--- src/rtl/fp_cmp_seq.sv ---
// Sequencer for the double-precision FP compare unit: gathers two even/odd register pairs
// over the 32-bit FP read port, latches the compare result into FCC, and resolves bc1t/bc1f.
// Optional build macro FCMP_BYPASS_EN: resolve a waiting branch from cmp_cond during CMP.
module fp_cmp_seq #(
   parameter int RA_W = 5,
   parameter int DW   = 32
) (
   input  logic              clk,
   input  logic              reset,
   input  logic              start,
   input  logic [RA_W-1:0]   fs,
   input  logic [RA_W-1:0]   ft,
   input  logic [3:0]        aluop,
   output logic              ready,
   output logic              busy,
   output logic              done,
   output logic              err,
   output logic [RA_W-1:0]   rf_raddr,
   input  logic [DW-1:0]     rf_rdata,
   output logic [2*DW-1:0]   cmp_a,
   output logic [2*DW-1:0]   cmp_b,
   output logic [3:0]        cmp_aluop,
   output logic              cmp_double,
   input  logic              cmp_cond,
   input  logic              br_req,
   input  logic              br_tf,
   output logic              br_stall,
   output logic              br_taken,
   output logic              fcc
);

   typedef enum logic [2:0] {
      S_IDLE,
      S_RA0,
      S_RA1,
      S_RB0,
      S_RB1,
      S_CMP
   } state_e;

   state_e            state_q, state_d;
   logic [RA_W-1:0]   fs_q, ft_q;
   logic [3:0]        aluop_q;
   logic [2*DW-1:0]   cmp_a_q, cmp_b_q;
   logic              fcc_q, done_q, err_q;

   logic              idle;
   logic              accept;
   logic              reject;

   assign idle   = (state_q == S_IDLE);
   // Double operands live in even/odd pairs, so an odd base register is malformed.
   assign accept = idle && start && !fs[0] && !ft[0];
   assign reject = idle && start && (fs[0] || ft[0]);

   // State register
   // NOTE: sequential state uses non-blocking assignments so every register samples
   // pre-edge values, independent of statement order.
   always_ff @(posedge clk) begin
      if (reset) begin
         state_q <= S_IDLE;
      end else begin
         state_q <= state_d;
      end
   end

   // Next-state logic
   always_comb begin
      // NOTE: default first, so no path through the case leaves state_d unassigned (no latch).
      state_d = state_q;
      case (state_q)
         S_IDLE:  if (accept) state_d = S_RA0;
         S_RA0:   state_d = S_RA1;
         S_RA1:   state_d = S_RB0;
         S_RB0:   state_d = S_RB1;
         S_RB1:   state_d = S_CMP;
         S_CMP:   state_d = S_IDLE;
         default: state_d = S_IDLE;
      endcase
   end

   // Request latch, operand gather and condition flag
   // NOTE: datapath registers are reset too, so cmp_a/cmp_b/cmp_aluop read 0 after reset
   // and an aborted sequence cannot leak a half-loaded operand.
   always_ff @(posedge clk) begin
      if (reset) begin
         fs_q    <= '0;
         ft_q    <= '0;
         aluop_q <= '0;
         cmp_a_q <= '0;
         cmp_b_q <= '0;
         fcc_q   <= 1'b0;
         done_q  <= 1'b0;
         err_q   <= 1'b0;
      end else begin
         done_q <= (state_q == S_CMP);
         err_q  <= reject;
         if (accept) begin
            fs_q    <= fs;
            ft_q    <= ft;
            aluop_q <= aluop;
         end
         case (state_q)
            S_RA0:   cmp_a_q[DW-1:0]    <= rf_rdata;
            S_RA1:   cmp_a_q[2*DW-1:DW] <= rf_rdata;
            S_RB0:   cmp_b_q[DW-1:0]    <= rf_rdata;
            S_RB1:   cmp_b_q[2*DW-1:DW] <= rf_rdata;
            S_CMP:   fcc_q              <= cmp_cond;
            default: ;
         endcase
      end
   end

   // Output logic
   always_comb begin
      ready    = idle;
      busy     = !idle;
      rf_raddr = '0;
      case (state_q)
         S_RA0:   rf_raddr = fs_q;
         S_RA1:   rf_raddr = fs_q + RA_W'(1);
         S_RB0:   rf_raddr = ft_q;
         S_RB1:   rf_raddr = ft_q + RA_W'(1);
         default: rf_raddr = '0;
      endcase
`ifdef FCMP_BYPASS_EN
      // In CMP the operands are complete, so the live compare result can resolve the branch.
      br_stall = br_req && ((busy && (state_q != S_CMP)) || (idle && start));
      br_taken = (state_q == S_CMP) ? (cmp_cond == br_tf) : (fcc_q == br_tf);
`else
      // A branch issued alongside start is younger than the compare and must wait for it.
      br_stall = br_req && (busy || (idle && start));
      br_taken = (fcc_q == br_tf);
`endif
   end

   assign done       = done_q;
   assign err        = err_q;
   assign fcc        = fcc_q;
   assign cmp_a      = cmp_a_q;
   assign cmp_b      = cmp_b_q;
   assign cmp_aluop  = aluop_q;
   assign cmp_double = 1'b1;

endmodule
--- config.mk ---
export PLATFORM = asap7
export DESIGN_NAME = fp_cmp_seq
export DESIGN_NICKNAME = d
export VERILOG_FILES = /design/src/rtl/fp_cmp_seq.sv
export SDC_FILE = /design/constraint.sdc
export NUM_CORES = 1
export LEC_CHECK = 0
export ABC_AREA = 1
export BUFFER_PORTS_ARGS = -buffer_cell BUFx2_ASAP7_75t_R
export CAP_MARGIN = 20
export CELL_PAD_IN_SITES_DETAIL_PLACEMENT = 1
export CELL_PAD_IN_SITES_GLOBAL_PLACEMENT = 1
export CORE_MARGIN = 2
export CORE_UTILIZATION = 35
export CORNER = WC
export CTS_CLUSTER_DIAMETER = 15
export DETAILED_ROUTE_END_ITERATION = 8
export HOLD_SLACK_MARGIN = 8.0
export PLACE_DENSITY_LB_ADDON = 0.05
export SYNTH_ARGS = -nofsm -noshare
export SYNTH_HDL_FRONTEND = slang
export SYNTH_SLANG_ARGS = --single-unit
export TNS_END_PERCENT = 100
--- constraint.sdc ---
# times in ps, capacitances in fF
create_clock -name clk -period 1010 [get_ports clk]
set_input_delay 50.5 -clock clk [delete_from_list [all_inputs] [get_ports clk]]
set_output_delay 50.5 -clock clk [all_outputs]
set_load 1 [all_outputs]
==> flow_summary.yaml, run 1 <==
run_status:
  status: "completed"
cells_and_area:
  layout_common_cells: "BUFx2 (290), INVx1 (197), DFFHQNx1 (148)"
  diodes: 0
  layout_commonest_cell: "BUFx2"
  stdcell_count: 1127
  final_nets: 1045
  area_growth_pct: 19.6
  n_fill_cell: 1859
  drive_above_1_share: 0.495
  final_util: 0.426
power:
  irDropWorstVdd_uv: 1730
  powerDensity_nw_per_um2: 3870
  p_leak_nw: 1590
clock_tree:
  clk_latency_ps: 123
  cts_made_buffers: 17
  cts_root_buf: "BUFx4"
  cts_setup_buffers: 0
  htree_levels: 4
  path_clk_slew_ps: 25
  cts_tree: "built"
  cts_resized: 0
  cts.sinks: 148
  hold_buffers: 88
  cts_buffer_depth: 2
yosys:
  synth.area.top_cells: "DFFHQNx1 (44%), OA211x2 (12%), BUFx2 (10%), NAND2x1 (9.4%), INVx1 (8.9%)"
  synth_warnings: 1
  synth.top_cell.area_share: 0.442
  synth_nets: 882
  syn_avg_cell_area_um2: 0.118
  seq_area_frac_synth: 0.442
  yosys.area.top_type: "DFFHQNx1"
  async_flop_share: 0
  ys_types: 25
  syn_area_um2: 97.6
  synth_cells: 830
  yosys_register_bits: 148
  synth_ff_type: "DFFHQNx1"
placement:
  dp.cells: 1008
  portBuffers: 195
  hpwl_mm: 1.79
  gp_congestion: 0.518
  post-place-ws_ps: 342
global_routing:
  grt_pass1_vias: 6858
  grt_pass1_wl_mm: 3.78
  grt_max_degree: 92
  overflow: 0
  gr-usage-all-layers: 0.0694
setup_path:
  end_kind: "output port"
  slowest_stage: "DFFHQNx1"
  cp.buffers_inverters: 4
  cp_data_arrival_time_ps: 737
  worstPathCellList: "INVx1 -> NAND2x1 -> BUFx2 -> OAI21x1 -> INVx1 -> NAND2x1 -> AND2x2 -> OAI21x1 -> BUFx2"
  worstSetupPathType: "register to output port"
  slowest_delay_ps: 141
  required_ps: 960
  crit_path_max_fanout: 24
  cp_top_family: "buffers and inverters"
  critical_path.startpoint_type: "register"
  rrSetupSlack_ps: 456
sta:
  post-route-period-util: 0.779
  fin_setup_tns_ps: 0
  fmax_mhz: 1270
  timing_hold_violations_final: 0
  tightest_slew_ps: 238
  drv_slew: 0
  rsz0062_at_grt: "false"
  fin_crit_ps: 787
  skew_ps: 7.28
  finalSetupViolCount: 0
  layout_setup_ws_ps: 223
  maxSlewHeadroom: 0.257
floorplanning:
  design.core.area_um2: 274
  die_h_um: 20.7
  rows: 61
  die_area_um2: 428
  die-width_um: 20.7
  ios: 197
  start_util: 0.356
detailed_routing:
  wl_mm: 2.46
  wire_per_inst_um: 2.18
  drtIter0Drc: 113
  remaining_drc_errors: 0
  antenna_left: 0
  vias: 6936
  dr.pass1.iters: 4
  via_per_inst: 6.15
flow_run:
  maxCapViolations: 0
worst_hold_path:
  hp-class: "input pin to register"
==> cells in the mapped netlist, types with 3 or more instances <==
library cell,number
OA211x2,97
OAI21x1,12
AOI21x1,12
OA21x2,67
AO21x1,16
NOR2x1,7
INVx1,199
AND2x2,3
BUFx3,6
BUFx2,136
DFFHQNx1,148
NAND2x1,105
AND3x1,4
BUFx6f,3
AOI22x1,3
==> worst paths after layout <==
kind / start / endpoint / cells after the start
worst max-delay path: state_q[2]$_SDFFE_PP0P_ / rf_raddr[3] / 9
worst min-delay path: rf_rdata[8] / cmp_b[40]$_SDFFE_PP0P_ / 4
worst max register to register: state_q[2]$_SDFFE_PP0P_ / cmp_b[56]$_SDFFE_PP0P_ / 5
worst min register to register: ft_q[0]$_SDFFE_PP0P_ / ft_q[0]$_SDFFE_PP0P_ / 2
==> worst register-to-register path: cells and delay by family, from the launching register on <==
family                 cells  stage delay [ps]
DFF                        1              141
AOI/OAI and AO/OA          2              102
buffers and inverters      2              181
and+or+nand+nor            1              108
==> layer usage <==
metal | track usage | vias up | routed length [um]
M6 | 0 | 0 | 0
M4 | 0.0404 | 114 | 262
M5 | 0.0255 | 0 | 119
M7 | 0 | - | 0
M2 | 0.140 | 3679 | 961
M1 | - | 2801 | -
M3 | 0.135 | 342 | 1110
==> registers in the layout (all words and copies together) (netlist names) <==
name	cells
cmp_a	64
fs_q	5
done	1
cmp_aluop	4
state_q	3
ft_q	5
fcc	1
err	1
cmp_b	64
==> cell type report <==
| class | instances | area, um^2 | area share |
|---|---|---|---|
| Inverter | 200 | 8.85 | 0.0758 |
| Clock inverter | 8 | 0.758 | 0.00650 |
| Timing Repair Buffer | 290 | 21.2 | 0.182 |
| Tap cell | 122 | 3.56 | 0.0305 |
| Multi-Input combinational cell | 335 | 34.5 | 0.295 |
| Tie cell | 1 | 0.0437 | 0.000375 |
| Clock buffer | 23 | 4.67 | 0.0400 |
| Sequential cell | 148 | 43.2 | 0.370 |
==> kinds of logic after synthesis <==
family	share of synthesized area
other	0.000448
buffers and inverters	0.204
AO/OA/AOI/OAI	0.238
XOR/XNOR	0.00329
flip-flops	0.442
AND/OR/NAND/NOR	0.112
==> power breakdown <==
group | total, mW | switching, mW | internal [mW] | leakage, nW
combinational | 0.128 | 0.0665 | 0.0604 | 1100
sequential | 0.189 | 0.00753 | 0.181 | 383
clock | 0.135 | 0.0554 | 0.0791 | 109
==> stage by stage <==
step	power, mW	instance area, um^2	hold WS, ps
after floorplan	0.297	97.6	56.7
after global placement	0.318	105	84.4
after detailed placement	0.319	105	85.7
after CTS	0.457	117	10.5
after global routing	0.469	117	8.04
final	0.451	117	14.0
Power figures use the tool's default switching activity.
==> inputs of run 2 (changes only) <==
==> constraint.sdc (replaced) <==
# times in ps, capacitances in fF
create_clock -name clk -period 652 [get_ports clk]
set_input_delay 32.6 -clock clk [delete_from_list [all_inputs] [get_ports clk]]
set_output_delay 32.6 -clock clk [all_outputs]
set_load 1 [all_outputs]
==> flow_summary.yaml, run 2 (synthesized netlist as in run 1, its figures left out) <==
run_status:
  status: "completed"
global_routing:
  grt_pass1_vias: 6968
  grt_pass1_wl_mm: 3.78
  overflow: 0
  gr-usage-all-layers: 0.0691
  grt_max_degree: 89
clock_tree:
  cts_buffer_depth: 2
  cts_made_buffers: 17
  clk_latency_ps: 125
  cts_resized: 0
  cts.sinks: 148
  htree_levels: 4
  cts_tree: "built"
  cts_root_buf: "BUFx4"
  path_clk_slew_ps: 26
  cts_setup_buffers: 0
sta:
  drv_slew: 0
  layout_setup_ws_ps: 41.5
  timing_hold_violations_final: 0
  post-route-period-util: 0.936
  fmax_mhz: 1640
  maxSlewHeadroom: 0.285
  finalSetupViolCount: 0
  tightest_slew_ps: 229
  skew_ps: 8.70
  fin_setup_tns_ps: 0
  fin_crit_ps: 610
  rsz0062_at_grt: "false"
setup_path:
  end_kind: "output port"
  slowest_delay_ps: 114
  critical_path.startpoint_type: "register"
  required_ps: 619
  cp_data_arrival_time_ps: 578
  worstPathCellList: "AND2x2 -> NAND2x1 -> BUFx2 -> NOR2x1 -> AO21x1 -> AND2x2 -> OAI21x1 -> BUFx2"
  rrSetupSlack_ps: 143
  crit_path_max_fanout: 12
  worstSetupPathType: "register to output port"
  r2r-start: "state_q[2]$_SDFFE_PP0P_"
  startpoint: "state_q[0]$_SDFFE_PP0P_"
  slowest_stage: "DFFHQNx1"
detailed_routing:
  via_per_inst: 6.02
  drtIter0Drc: 155
  remaining_drc_errors: 0
  dr.pass1.iters: 3
  wire_per_inst_um: 2.11
  wl_mm: 2.45
  vias: 6998
  antenna_left: 0
power:
  p_seq_frac: 0.419
  p_int_mw: 0.494
  powerDensity_nw_per_um2: 5840
  combinationalPowerShare: 0.288
  p_leak_nw: 1630
  p_sw_mw: 0.201
  finalPower_mw: 0.697
  power_frac_clock: 0.293
  irDropWorstVdd_uv: 2150
  p_sw_frac: 0.288
cells_and_area:
  layout_common_cells: "BUFx2 (322), INVx1 (197), DFFHQNx1 (148)"
  final_nets: 1081
  layout_commonest_cell: "BUFx2"
  drive_above_1_share: 0.512
  area_growth_pct: 22.2
  diodes: 0
  multiInputGateArea_um2: 34.5
  n_fill_cell: 1855
  regArea_um2: 43.2
  stdcell_count: 1163
flow_run:
  maxCapViolations: 0
worst_hold_path:
  hp-class: "input pin to register"
  hp-start: "ft[0]"
floorplanning:
  die_area_um2: 428
  design.core.area_um2: 274
  ios: 197
  rows: 61
  die_h_um: 20.7
  die-width_um: 20.7
  start_util: 0.356
placement:
  post-place-ws_ps: 173
  portBuffers: 195
  dp.cells: 1010
  gp_congestion: 0.518
  hpwl_mm: 1.76
## run 2: area by class of cell
class                   instances  share of cell area
clock buffers                  23              0.0383
clock inverters                 8             0.00623
inverters                     200              0.0742
multi-input cells             335               0.289
flip-flops and latches        148               0.362
well taps                     122              0.0298
tie cells                       1            0.000367
repair buffers                326               0.200
## run 2: worst max-delay path: cells and delay by family, from the launching register on
family | cells | cell delay, ps
simple gates | 4 | 170
flops | 1 | 114
buf+inv | 2 | 107
compound gates | 2 | 59
## run 2: layer usage
layer / up-vias / wire [um] / track usage / share of wire
M1: 2873 / - / - / -
M2: 3678 / 962 / 0.140 / 0.39
M3: 327 / 1110 / 0.132 / 0.45
M4: 120 / 259 / 0.0417 / 0.11
M5: 0 / 125 / 0.0258 / 0.051
M6: 0 / 0 / 0 / 0
M7: - / 0 / 0 / 0
## run 2: path summary, 6_finish.rpt
path / to / depth (start not counted)
min: err$_SDFF_PP0_ / 6
min reg2reg: ft_q[0]$_SDFFE_PP0P_ / 2
max: rf_raddr[4] / 8
max reg2reg: fs_q[1]$_SDFFE_PP0P_ / 8
## run 2: through the flow
step	hold slack [ps]	utilization	cell area, um^2
finish	12.9	0.435	119
global route	9.21	0.435	119
CTS	9.45	0.435	119
detailed placement	68.0	0.384	105
global placement	67.0	0.384	105
floorplan	38.8	-	97.6
## run 2: what timing repair did
action,CTS,global route
endpoints found under the hold margin,144,0
endpoints found under the setup margin,0,0
hold buffers,122,0
## run 2: power groups by stage
stage          clock [mW]  combinational, mW  sequential [mW]
5_1_grt             0.215              0.216            0.294
6_report            0.204              0.201            0.292
3_3_place_gp            0              0.192            0.300
3_5_place_dp            0              0.194            0.300
2_1_floorplan           0              0.161            0.299
4_1_cts             0.208              0.205            0.292
==> inputs of run 3 (changes only) <==
--- a/config.mk
+++ b/config.mk
@@ -5,13 +5,13 @@
 export SDC_FILE = /design/constraint.sdc
 export NUM_CORES = 1
 export LEC_CHECK = 0
-export ABC_AREA = 1
+export ABC_AREA = 0
 export BUFFER_PORTS_ARGS = -buffer_cell BUFx2_ASAP7_75t_R
 export CAP_MARGIN = 20
 export CELL_PAD_IN_SITES_DETAIL_PLACEMENT = 1
 export CELL_PAD_IN_SITES_GLOBAL_PLACEMENT = 1
 export CORE_MARGIN = 2
-export CORE_UTILIZATION = 35
+export CORE_UTILIZATION = 38
 export CORNER = WC
 export CTS_CLUSTER_DIAMETER = 15
 export DETAILED_ROUTE_END_ITERATION = 8
==> flow_summary.yaml, run 3 <==
run_status:
  status: "completed"
yosys:
  synth.top_cell.area_share: 0.429
  synth_cells: 835
  async_flop_share: 0
  yosys_register_bits: 148
  seq_area_frac_synth: 0.429
  yosys.area.top_type: "DFFHQNx1"
  synth_nets: 887
  synth_ff_type: "DFFHQNx1"
  synth_warnings: 1
  ys_types: 28
  syn_avg_cell_area_um2: 0.121
  ys_top_cells_by_count: "BUFx2 (153), DFFHQNx1 (148), INVx1 (144)"
  synth.area.top_cells: "DFFHQNx1 (43%), OA211x2 (16%), BUFx2 (11%), NAND2x1 (9.6%), INVx1 (6.3%)"
  syn_area_um2: 101
  yosysMostFrequentCell: "BUFx2"
sta:
  layout_setup_ws_ps: 24.3
  fin_crit_ps: 628
  drv_slew: 0
  fmax_mhz: 1590
  timing_hold_violations_final: 0
  tightest_slew_ps: 240
  skew_ps: 6.87
  maxSlewHeadroom: 0.249
  post-route-period-util: 0.963
  finalSetupViolCount: 0
power:
  p_seq_frac: 0.446
  finalPower_mw: 0.538
  p_int_mw: 0.407
  p_sw_mw: 0.130
  combinationalPowerShare: 0.147
  powerDensity_nw_per_um2: 4590
  irDropWorstVdd_uv: 1680
  p_leak_nw: 1730
  p_sw_frac: 0.241
  power_frac_clock: 0.407
cells_and_area:
  final_util: 0.454
  diodes: 0
  layout_common_cells: "BUFx2 (311), DFFHQNx1 (146), INVx1 (142), OA211x2 (142), NAND2x1 (110)"
  stdcell_count: 1100
  layout_commonest_cell: "BUFx2"
  n_fill_cell: 1780
  area_growth_pct: 16.4
  final_nets: 1023
  drive_above_1_share: 0.516
placement:
  portBuffers: 195
  post-place-ws_ps: 129
  hpwl_mm: 1.78
  gp_congestion: 0.531
  dp.cells: 961
worst_hold_path:
  hp-class: "input pin to register"
global_routing:
  grt_max_degree: 83
  gr-usage-all-layers: 0.0725
  overflow: 0
  grt_pass1_vias: 7073
  grt_pass1_wl_mm: 3.86
setup_path:
  crit_path_max_fanout: 68
  cp_data_arrival_time_ps: 595
  end_kind: "output port"
  critical_path.startpoint_type: "register"
  required_ps: 619
  worstSetupPathType: "register to output port"
floorplanning:
  rows: 59
  die-width_um: 20.3
  design.core.area_um2: 258
  die_h_um: 20.3
  start_util: 0.390
  die_area_um2: 411
  ios: 197
clock_tree:
  htree_levels: 4
  cts_buffer_depth: 2
  cts_root_buf: "BUFx4"
  cts.sinks: 148
  cts_made_buffers: 17
  cts_setup_buffers: 0
  clk_latency_ps: 122
  path_clk_slew_ps: 23
  cts_tree: "built"
detailed_routing:
  dr.pass1.iters: 3
  drtIter0Drc: 168
  remaining_drc_errors: 0
  vias: 7097
  via_per_inst: 6.45
  wire_per_inst_um: 2.28
  wl_mm: 2.51
  antenna_left: 0
flow_run:
  maxCapViolations: 0
==> run 3: cell types whose count changed after synthesis, sizes merged, moves of 3 or more <==
cell / delta
OA21: -63
INV: -56
BUF: +52
OA211: +45
AO21: +28
OAI21: -11
AOI21: -10
AND3: +7
OR3: +7
NOR2: -6
NAND2: +5
AOI22: -3
OAI22: +3
XNOR2: +3
==> run 3: what timing repair did <==
action                     CTS  global route
pin swaps                    0             1
cloned                       0             0
resized for setup            1             5
hold endpoints to repair   144             4
hold buffers               105             4
setup endpoints to repair    3             4
==> run 3: final timing paths <==
check / slack [ps] / cells past startpoint / to / from
max: 24 / 6 / rf_raddr[4] / state_q[2]$_SDFFE_PP0P_
max reg2reg: 183 / 5 / cmp_b[16]$_SDFFE_PP0P_ / state_q[2]$_SDFFE_PP0P_
min: 14 / 5 / done$_SDFF_PP0_ / reset
min reg2reg: 124 / 2 / cmp_b[17]$_SDFFE_PP0P_ / cmp_b[17]$_SDFFE_PP0P_
==> run 3: final cells by class <==
type / count / area, um^2 / share of cell area
flip-flops and latches: 148 / 43.2 / 0.368
multi-input cells: 344 / 35.3 / 0.301
repair buffers: 315 / 23.1 / 0.197
inverters: 144 / 6.39 / 0.0545
clock buffers: 23 / 5.07 / 0.0433
well taps: 118 / 3.44 / 0.0293
clock inverters: 7 / 0.671 / 0.00572
tie cells: 1 / 0.0437 / 0.000373
==> run 3: through the flow <==
step	hold WS [ps]	instance area, um^2	TNS (ps)
2_1_floorplan	23.9	101	0
3_3_place_gp	68.0	103	0
3_5_place_dp	66.3	103	0
4_1_cts	8.11	117	0
5_1_grt	8.11	117	-0.536
6_report	14.1	117	0
==> run 3: critical path, stage by stage, from the launching register on <==
cell	delay, ps
DFFHQNx2	130
INVx5	47
OR3x1	36
BUFx8	67
OA222x2	88
OAI21x1	18
BUFx2	39
==> run 3: kinds of logic (layout without fill, tap and decap cells) <==
family	count (synthesis)	in the layout	share of synthesized area
AND/OR/NAND/NOR	140	140	0.123
XOR/XNOR	6	6	0.00970
buffers and inverters	342	489	0.220
flip-flops	148	148	0.429
other	1	1	0.000434
AO/OA/AOI/OAI	198	198	0.218
==> run 3: routing by layer <==
| metal | global-route usage | wire (um) | vias to the layer above |
|---|---|---|---|
| M2 | 0.151 | 972 | 3796 |
| M4 | 0.0331 | 219 | 119 |
| M6 | 0 | 0 | 0 |
| M5 | 0.0238 | 128 | 0 |
| M1 | - | - | 2819 |
| M3 | 0.145 | 1190 | 363 |
| M7 | 0 | 0 | - |
==> run 3: power by group through the flow <==
stage	registers [mW]	clock network (mW)	logic, mW
after floorplan	0.246	0	0.0613
after global placement	0.247	0	0.0704
after detailed placement	0.247	0	0.0711
after CTS	0.240	0.222	0.0799
after global routing	0.241	0.229	0.0845
final	0.240	0.219	0.0789
